<file path="config.mk">
export PLATFORM = asap7
export DESIGN_NAME = intersection_phase_arbiter
export DESIGN_NICKNAME = d
export VERILOG_FILES = /design/src/rtl/intersection_phase_arbiter.sv
export SDC_FILE = /design/constraint.sdc
export NUM_CORES = 1
export LEC_CHECK = 0
export ABC_AREA = 1
export BUFFER_PORTS_ARGS = -buffer_cell BUFx2_ASAP7_75t_R
export CAP_MARGIN = 20
export CORE_MARGIN = 1
export CORE_UTILIZATION = 38
export CORNER = TC
export DETAILED_ROUTE_END_ITERATION = 7
export PLACE_DENSITY = 0.63
export SLEW_MARGIN = 20
export SYNTH_ARGS = -nofsm -noshare
export SYNTH_HDL_FRONTEND = slang
export SYNTH_SLANG_ARGS = --single-unit
</file>
<file path="constraint.sdc">
# times in ps, capacitances in fF
create_clock -name clock -period 430 [get_ports clock]
set_input_delay 64.5 -clock clock [delete_from_list [all_inputs] [get_ports clock]]
set_output_delay 64.5 -clock clock [all_outputs]
set_load 2 [all_outputs]
</file>
<file path="src/rtl/intersection_phase_arbiter.sv">
// intersection_phase_arbiter: round-robin green scheduler for four approaches (clock, clear, req[3:0] in; lights[7:0], grant[3:0], phase_start out)
module intersection_phase_arbiter #(
  parameter int MIN_GREEN   = 4,
  parameter int MAX_GREEN   = 10,
  parameter int YEL_TIME    = 3,
  parameter int ALLRED_TIME = 2,
  parameter int CNT_W       = 4
) (
  input  logic       clock,
  input  logic       clear,
  input  logic [3:0] req,
  output logic [7:0] lights,
  output logic [3:0] grant,
  output logic       phase_start
);
  typedef enum logic [1:0] {S_GREEN, S_YELLOW, S_ALLRED} state_t;
  localparam logic [CNT_W-1:0] MIN_END = CNT_W'(MIN_GREEN - 1);
  localparam logic [CNT_W-1:0] MAX_END = CNT_W'(MAX_GREEN - 1);
  localparam logic [CNT_W-1:0] YEL_END = CNT_W'(YEL_TIME - 1);
  localparam logic [CNT_W-1:0] AR_END  = CNT_W'(ALLRED_TIME - 1);
  state_t state, state_n;
  logic [1:0] cur, cur_n, nxt, nxt_n, pick, code_n;
  logic [CNT_W-1:0] timer, timer_n;
  logic [3:0] other;
  logic min_ok, exit_a, exit_b, ps_n;
  always_comb begin
    other = req & ~(4'b0001 << cur);
    min_ok = timer >= MIN_END;
    exit_a = min_ok && |other && (!req[cur] || timer >= MAX_END);
    exit_b = min_ok && ~|other && cur != 2'd0 && !req[cur];
    pick = cur;
    for (int k = 3; k >= 1; k--)
      if (other[cur + 2'(k)]) pick = cur + 2'(k);
    state_n = state;
    cur_n = cur;
    nxt_n = nxt;
    ps_n = 1'b0;
    timer_n = &timer ? timer : timer + CNT_W'(1);
    if (state == S_GREEN && (exit_a || exit_b)) begin
      state_n = S_YELLOW;
      nxt_n = exit_a ? pick : 2'd0;
      timer_n = '0;
    end else if (state == S_YELLOW && timer == YEL_END) begin
      state_n = S_ALLRED;
      timer_n = '0;
    end else if (state == S_ALLRED && timer == AR_END) begin
      state_n = S_GREEN;
      cur_n = nxt;
      timer_n = '0;
      ps_n = 1'b1;
    end
    code_n = state_n == S_GREEN ? 2'd2 : state_n == S_YELLOW ? 2'd1 : 2'd0;
  end
  always_ff @(posedge clock) begin
    if (clear) begin
      state <= S_GREEN;
      cur <= 2'd0;
      nxt <= 2'd0;
      timer <= '0;
      lights <= 8'h02;
      grant <= 4'b0001;
      phase_start <= 1'b0;
    end else begin
      state <= state_n;
      cur <= cur_n;
      nxt <= nxt_n;
      timer <= timer_n;
      lights <= {6'd0, code_n} << {cur_n, 1'b0};
      grant <= 4'b0001 << cur_n;
      phase_start <= ps_n;
    end
  end
endmodule

</file>
==> metrics.txt, run 1 <==
outcome=completed; GR Util M3=0.08675; I/O pins=19; Cell Pwr Density=5195 nW/um^2; Synth cell types=20; first-pass GRT wire length=486 um; GPL Wtd Cong=0.5005; Antenna Cells=0; power share of the combinational group=0.158; H-tree Lvls=1; number of vias per cell=4.964; register area share after synthesis=0.3265; PostCTS Resize Cnt=0; clk buf depth=2; Critical Path Source Type=flip-flop; sw frac=0.2679; via count=1251; grt M2 use=0.09384; DRT Wirelength=275 um; YS warnings=1; core box area=51.18 sq um; Hold/Removal Path Class=primary input to flip-flop; clock sink count=23; largest net degree at the start of global routing=19; final hold violation count=0; DRC Markers=0; row cnt=26; Syn Inst Count=180; kind of critical path=flip-flop to flip-flop; fin cells=252; CP Capture Type=flip-flop; final instance area=23.47 sq um; LEAKAGE=19.85 nW; worst slew pin tran=around 100 ps; clk root buf=BUFx2; hpwl dp=245.5 um; dpl cell area=23.05 sq um; placed cell count=about 250; clk_skew=5.128 ps; Die Y=just over 9 um; Post-CTS Hold Buffers=0; Max-cap violations=0; Post-DRT Antenna Nets=0; setup TNS=0 ps; IO Port Bufs=18; maximum vdd ir drop=around 0.0011 V; Fmax=2.960 GHz; Sw Pwr=0.03267 mW; Clock Power Share=0.296; busiest grt layer=M2; routing usage on M4=0.01031; Rel. slew slack=0.6726; Yosys reg bits=23; crit path DAT=371 ps; fin nets=207; period utilisation layout=0.7856; final setup fails=0; routed len/inst=1.091 um; gr usage total=0.04253; required time of the critical path=463 ps; Hold WS=50.73 ps; crit-path max FO=10; vias in the first global route=roughly 1200; Clk pin slew, worst setup/hold paths=~42 ps; shortest period the worst path allows=between 300 and 400 ps; Remaining Overflow, GRT=0; Synth Area per Inst=between 0.1 and 0.15 sq um; router iterations before antenna repair=3; post-CTS setup buffer count=0; die area=87.46 sq um; total CTS buffers=3; CTS tree=done; later-pin clock latency in the skew report=48 ps; RSZ-0062 raised after global routing=false; die width=9.352 um; syn nets=186; pins over their slew limit=0; Area growth, synth to finish=14.27%; total power=roughly 0.12 mW; starting density of the core=0.4014; Iter 0 DRT Violations=4; Cell Area, Synth=20.54 sq um; Int Pwr=0.08925 mW; Seq pwr share=0.545; share of layout cells above drive strength 1=0.2400
-- metal layers --
| metal | up-vias | wire length (um) |
|---|---|---|
| M7 | - | 0 |
| M6 | 0 | 0 |
| M5 | 0 | 7 |
| M4 | 6 | 16 |
| M3 | 29 | 133 |
| M2 | 637 | 118 |
| M1 | 579 | - |
-- power groups by stage --
stage / Combinational, mW / Sequential (mW) / Clock [mW]
floorplan: 0.0165 / 0.0692 / 0
global placement: 0.0194 / 0.0694 / 0
detailed placement: 0.0195 / 0.0694 / 0
CTS: 0.0195 / 0.0665 / 0.0365
global route: 0.0204 / 0.0666 / 0.0379
finish: 0.0193 / 0.0665 / 0.0361
-- through the flow --
step | utilization | setup WS (ps)
after floorplan | - | 151.6
after global placement | 0.4504 | 104.2
after detailed placement | 0.4504 | 98.28
after CTS | 0.4587 | 92.10
after global routing | 0.4587 | 75.90
final | 0.4587 | 92.20
-- path summary, 6_finish.rpt --
check / slack (ps) / cells after the start / startpoint / end
worst min register to register: 71 / 2 / nxt[1]$_SDFFE_PP0P_ / nxt[1]$_SDFFE_PP0P_
worst max register to register: 92 / 8 / cur[1]$_SDFF_PP0_ / timer[2]$_SDFFE_PP0N_
worst min-delay path: 51 / 3 / clear / phase_start$_SDFF_PP0_
worst max-delay path: 92 / 8 / cur[1]$_SDFF_PP0_ / timer[2]$_SDFFE_PP0N_
-- registers in the layout, summed over array words and instances, names as in the netlist --
register	count
nxt	2
phase_start	1
cur	2
lights	8
timer	4
state	2
grant	4
-- worst max-delay path, stage by stage (launching register included) --
cell	delay [ps]
DFFHQNx1	103
INVx2	35
OAI21x1	20
NAND2x1	17
OAI21x1	17
NOR2x1	21
OAI21x1	51
NAND3x1	38
NOR2x1	17
-- cell families after synthesis --
family	count (synthesis)	share of synthesized area
AO/OA/AOI/OAI	31	0.1803
XOR/XNOR	2	0.01561
buffers and inverters	43	0.1079
flip-flops	23	0.3265
AND/OR/NAND/NOR	81	0.3698
-- cell type report --
class                   instances  area, sq um
multi-input cells             114        11.62
clock buffers                   4       0.4228
fillers                       289        27.70
flip-flops and latches         23        6.707
inverters                      40        1.808
repair buffers                 19        1.400
well taps                      52        1.516
-- synthesized netlist by cell type, drive strengths merged --
| library cell | count | area (sq um) |
|---|---|---|
| BUF | 3 | 0.4082 |
| XNOR2 | 1 | 0.1604 |
| AND3 | 2 | 0.1750 |
| NAND2 | 21 | 2.012 |
| DFFHQN | 23 | 6.707 |
| XOR2 | 1 | 0.1604 |
| OAI21 | 19 | 2.216 |
| AO21 | 1 | 0.08748 |
| AOI21 | 9 | 1.050 |
| NOR2 | 37 | 3.237 |
| AOI211 | 2 | 0.3499 |
| OR2 | 1 | 0.08748 |
| NAND3 | 4 | 0.6415 |
| AND2 | 14 | 1.225 |
| INV | 40 | 1.808 |
| AND4 | 2 | 0.2187 |
-- placed cells by master, fill, tap and decap left out --
master,synthesis,routed
AOI21x1,9,9
OAI21x1,19,19
DFFHQNx1,23,23
INVx2,4,4
OR2x2,1,1
AND4x1,1,1
AND2x2,14,14
NAND3x1,4,4
NOR2x1,37,37
INVx1,36,36
BUFx3,0,1
NAND2x1,18,18
XOR2x2,1,1
NAND2x2,3,3
AND4x2,1,1
BUFx2,0,21
XNOR2x2,1,1
AO21x1,1,1
BUFx10,0,1
AND3x1,2,2
AOI211x1,2,2
Power figures use the tool's default switching activity.
==> run 2: changes to the inputs <==
ABC_AREA = 0   (was 1)
PLACE_DENSITY = 0.65   (was 0.63)
clock period = 283 ps   (was 430 ps; I/O delays follow)
==> run 2 against run 1 <==
  * Synthesized area shrank 6.5%
  * Power rose by 74%
  * Final cell count down 11%
  * Worst setup slack lost 84 ps
  * Clock skew down 0.49 ps
  * Largest cell class unchanged
==> metrics.txt, run 2 <==
outcome=completed; Cells on Worst Hold Path=2; biggest regs=lights (8), grant (4), timer (4); maximum vdd ir drop=around 0.0021 V; Hold/Removal Path Class=primary input to flip-flop; Fmax=~3.6 GHz; Rel. slew slack=0.7378; busiest grt layer=M3; row cnt=26; core box area=49.66 sq um; first-pass GRT wire length=564 um; routed len/inst=1.496 um; number of vias per cell=5.897; Post-DRT Antenna Nets=0; Post-CTS Hold Buffers=0; DRC Markers=0; share of layout cells above drive strength 1=0.3953; post-CTS setup buffer count=0; router iterations before antenna repair=3; hpwl dp=around 270 um; final setup fails=0; Synth async-reset ratio=0; total power=0.2116 mW; Max-cap violations=0; final hold violation count=0; commonest non-fill, non-tap cell in the layout=INVx1; Clk pin slew, worst setup/hold paths=42 ps; die width=around 9.1 um; most flop-heavy register=lights; Cell Area, Synth=between 15 and 20 sq um; RSZ-0062 raised after global routing=false; crit-path max FO=15; IO Port Bufs=18; Critical Path Source Type=flip-flop; fin nets=179; r2r setup slk=9 ps; starting density of the core=0.3870; setup TNS=0 ps; worst hold start=clear; Critical R2R Launch=cur[1]$_SDFF_PP0_; dominant cells by area after synthesis=DFFHQNx1 (35%), AO211x2 (6.1%), INVx1 (5.9%); final instance area=roughly 23 sq um; Yosys top cell area share=0.3490; Synth Area per Inst=around 0.13 sq um; syn nets=155; clk root buf=BUFx2; total CTS buffers=3; Die Y=9.111 um; Yosys reg bits=23; PostCTS Resize Cnt=0; crit path DAT=310 ps; Most used DFF post-synth=DFFHQNx1; later-pin clock latency in the skew report=49 ps; GR Util M3=0.1135; LEAKAGE=between 20 and 25 nW; Syn Inst Count=149; commonest non-fill, non-tap cells in the layout=INVx1 (26), DFFHQNx1 (23), BUFx2 (21); gr usage total=0.05312; grt M2 use=0.1092; largest net degree at the start of global routing=16; Remaining Overflow, GRT=0; synth cell count leaders=INVx1 (26), DFFHQNx1 (23), AND2x2 (8), OR3x1 (8); Area growth, synth to finish=18.14%; dpl cell area=22.05 sq um; clk buf depth=2; Hold WS=14.25 ps; flip-flop count of the largest register after layout=8; count leader, synth=INVx1; Reg-to-Reg End=timer[1]$_SDFFE_PP0N_; Synth cell types=29; kind of critical path=flip-flop to flip-flop; CTS tree=done; H-tree Lvls=1; YS warnings=1; GPL Wtd Cong=0.4816; vias in the first global route=1297; Yosys top cell by area=DFFHQNx1; required time of the critical path=319 ps; Iter 0 DRT Violations=45; r2r worst-path depth=6; register area share after synthesis=0.3490; CP Capture Type=flip-flop; pins over their slew limit=0; I/O pins=19; worst slew pin tran=83.90 ps; DRT Wirelength=between 300 and 400 um; via count=1321; clk_skew=4.640 ps; Antenna Cells=0; hold endpoint=lights[1]$_SDFF_PP1_; Fillers=250; shortest period the worst path allows=between 200 and 300 ps; routing usage on M4=0.01593; Cell Pwr Density=about 9300 nW/um^2; die area=slightly above 80 sq um; period utilisation layout=0.9695; clock sink count=23
==> run 2: cell types whose count changed after synthesis, sizes merged, moves of 7 or more <==
cell | before | now
OR3 | 0 | 8
NAND2 | 21 | 7
OAI21 | 19 | 2
OA21 | 0 | 7
AND3 | 2 | 12
NOR2 | 37 | 6
INV | 40 | 27
==> run 2: cell families (layout without fill, tap and decap cells) <==
family                 after synthesis  in the layout  share of synthesized area
DFF                                 23             23                     0.3490
AOI/OAI and AO/OA                   37             37                     0.2671
and+or+nand+nor                     56             56                     0.2868
buffers and inverters               33             56                    0.09712
==> run 2: power by group <==
| group | switching [mW] | internal (mW) | leakage, nW |
|---|---|---|---|
| logic | 0.0174 | 0.0153 | 15.3 |
| clock network | 0.0305 | 0.0459 | 0.921 |
| registers | 0.00291 | 0.0995 | 5.04 |
| total | 0.0508 | 0.161 | 21.3 |
==> run 2: worst max-delay path by stage <==
stage,from,endpoint,slack (ps),cells past startpoint
5_1_grt,cur[1]$_SDFF_PP0_,timer[1]$_SDFFE_PP0N_,2,6
6_report,cur[1]$_SDFF_PP0_,timer[1]$_SDFFE_PP0N_,9,6
3_5_place_dp,cur[0]$_SDFF_PP0_,timer[1]$_SDFFE_PP0N_,13,5
3_3_place_gp,cur[0]$_SDFF_PP0_,timer[1]$_SDFFE_PP0N_,18,5
4_1_cts,cur[0]$_SDFF_PP0_,timer[1]$_SDFFE_PP0N_,11,5
2_1_floorplan,cur[0]$_SDFF_PP0_,timer[1]$_SDFFE_PP0N_,17,5
==> run 2: layout make-up <==
| cell class | count | area (sq um) | share of cell area |
|---|---|---|---|
| clock buffer | 4 | 0.6561 | 0.02890 |
| timing repair buffer | 25 | 1.983 | 0.08735 |
| tap | 52 | 1.516 | 0.06680 |
| sequential | 23 | 6.707 | 0.2954 |
| multi-input combinational | 93 | 10.64 | 0.4688 |
| inverter | 27 | 1.196 | 0.05267 |
==> run 2: metal layers <==
metal	wire, um	share of wire
M2	123	0.37
M3	172	0.51
M4	33	0.099
M5	6	0.018
M6	0	0
M7	0	0
==> run 2: metrics by stage <==
| stage | cells | util | setup WS, ps |
|---|---|---|---|
| 2_1_floorplan | 149 | - | 16.67 |
| 3_3_place_gp | 220 | 0.4439 | 17.73 |
| 3_5_place_dp | 220 | 0.4439 | 13.43 |
| 4_1_cts | 224 | 0.4571 | 10.75 |
| 5_1_grt | 224 | 0.4571 | 2.059 |
| 6_report | 224 | 0.4571 | 8.640 |
==> run 2: critical path: stages (launching register included) <==
cell and delay (ps):
DFFHQNx1 60, BUFx6f 26, INVx1 25, AO211x2 39
AO211x2 30, OA21x2 34, AND5x1 44
==> run 3: changes to the inputs <==
CTS_CLUSTER_SIZE = 30   (was not set)
REMOVE_ABC_BUFFERS = 1   (was not set)
==> run 3 against run 2 <==
  * Clock-buffer cell count is the same
  * Highest routed layer unchanged
  * Non-clock buffer count down 2
  * Hold slack gained 0.32 ps
==> metrics.txt, run 3 (same netlist as run 2, synthesis figures left out) <==
outcome=completed; Fillers=244; RSZ-0062 raised after global routing=false; commonest non-fill, non-tap cells in the layout=INVx1 (25), DFFHQNx1 (23), BUFx2 (21); pins over their slew limit=0; gr usage total=0.05064; maximum vdd ir drop=~0.0016 V; fin nets=177; LEAKAGE=20.57 nW; Area growth, synth to finish=16.09%; Reg area=6.707 sq um; die width=9.111 um; most flop-heavy register=lights; commonest non-fill, non-tap cell in the layout=INVx1; kind of critical path=flip-flop to flip-flop; worst hold start=clear; Hold/Removal Path Class=primary input to flip-flop; period utilisation layout=0.9767; Post-CTS Hold Buffers=0; clock sink count=23; crit-path max FO=8; r2r worst-path depth=5; DRC Markers=0; later-pin clock latency in the skew report=48 ps; die area=around 83 sq um; hold endpoint=state[1]$_SDFF_PP0_; Clk pin slew, worst setup/hold paths=39 ps; first-pass GRT wire length=547 um; flip-flop count of the largest register after layout=8; Antenna Cells=0; GPL Wtd Cong=0.4829; total power=0.1881 mW; biggest regs=lights (8), grant (4), timer (4); number of vias per cell=5.892; required time of the critical path=318 ps; worst slew pin tran=83.50 ps; hpwl dp=263.5 um; Iter 0 DRT Violations=40; row cnt=26; share of layout cells above drive strength 1=0.3941; Final Util=0.4492; H-tree Lvls=1; final setup fails=0; Routed M4 length=~25 um; starting density of the core=0.3870; Cell Pwr Density=8431 nW/um^2; via count=1308; DRT Wirelength=320 um; core box area=49.66 sq um; DRT M2 WL=around 130 um; clk buf depth=2; Reg-to-Reg End=timer[1]$_SDFFE_PP0N_; Critical Path, Cell by Cell=AND2x2 > AND4x1 > AO211x2 > OA21x2 > AND5x1; final hold violation count=0; CTS tree=done; r2r setup slk=7 ps; slowest stage delay, CP=85 ps; shortest period the worst path allows=~280 ps; Cells on Worst Hold Path=2; largest net degree at the start of global routing=16; Rel. slew slack=0.7391; IO Port Bufs=18; CP Capture Type=flip-flop; clk root buf=BUFx2; area of the multi-input gates=10.64 sq um; total CTS buffers=3; crit path DAT=311 ps; Remaining Overflow, GRT=0; Critical Path Source Type=flip-flop; vias in the first global route=roughly 1300; cell at the slowest stage of the critical path=DFFHQNx1; clk_skew=4.498 ps; routed len/inst=1.441 um; Max-cap violations=0; I/O pins=19; M3 WL=158 um; Critical R2R Launch=cur[0]$_SDFF_PP0_; Post-DRT Antenna Nets=0; router iterations before antenna repair=4; Die Y=9.111 um; Fmax=about 3.6 GHz
==> run 3: changes by cell type in the layout (fill, tap and decap cells not counted) <==
cell    before  now
INVx2        1    2
BUFx10       0    1
BUFx3        6    4
INVx1       26   25
BUFx24       1    0
==> run 3: worst max-delay path by stage <==
stage,cells past startpoint,to,startpoint
after detailed placement,5,timer[1]$_SDFFE_PP0N_,cur[0]$_SDFF_PP0_
after global placement,5,timer[1]$_SDFFE_PP0N_,cur[0]$_SDFF_PP0_
after global routing,5,timer[1]$_SDFFE_PP0N_,cur[0]$_SDFF_PP0_
final,5,timer[1]$_SDFFE_PP0N_,cur[0]$_SDFF_PP0_
after floorplan,5,timer[1]$_SDFFE_PP0N_,cur[1]$_SDFF_PP0_
after CTS,5,timer[1]$_SDFFE_PP0N_,cur[0]$_SDFF_PP0_
==> run 3: layout make-up <==
| cell class | count | share of cell area |
|---|---|---|
| clock buffer | 4 | 0.01895 |
| inverter | 27 | 0.05425 |
| multi-input combinational | 93 | 0.4771 |
| tap | 52 | 0.06797 |
| timing repair buffer | 23 | 0.08105 |
| sequential | 23 | 0.3007 |
==> run 3: worst max-delay path, delay by kind of cell, from the launching register on <==
kind / cells / cell delay [ps]
AOI/OAI and AO/OA: 2 / 63
DFF: 1 / 85
and+or+nand+nor: 3 / 113
==> run 3: repair_timing <==
action                                  4_1_cts  5_1_grt
setup buffers                                 0        0
gates resized for setup                       0        1
endpoints found under the setup margin        0        1
==> run 3: metal layers <==
metal,global-route usage,part of all wire,vias to the layer above
M6,0,0,0
M5,0.01826,0.022,0
M1,-,-,567
M2,0.1094,0.40,679
M4,0.009764,0.078,6
M3,0.1067,0.49,56
M7,0,0,-
==> run 3: report_power, final <==
| group | switching [mW] | internal, mW | total [mW] |
|---|---|---|---|
| sequential | 0.00326 | 0.0996 | 0.103 |
| combinational | 0.0166 | 0.0146 | 0.0312 |
| clock | 0.0283 | 0.0258 | 0.0540 |
==> run 3: through the flow <==
step | hold slack (ps) | std cells | worst slack, ps | TNS [ps] | instance area [sq um]
2_1_floorplan | 39.56 | 143 | -1.637 | -1.637 | 18.55
3_3_place_gp | 73.15 | 218 | 17.35 | 0 | 21.87
3_5_place_dp | 72.74 | 218 | 12.03 | 0 | 21.87
4_1_cts | 14.14 | 222 | 7.878 | 0 | 22.29
5_1_grt | 13.45 | 222 | 0.1735 | 0 | 22.31
6_report | 14.57 | 222 | 6.606 | 0 | 22.31
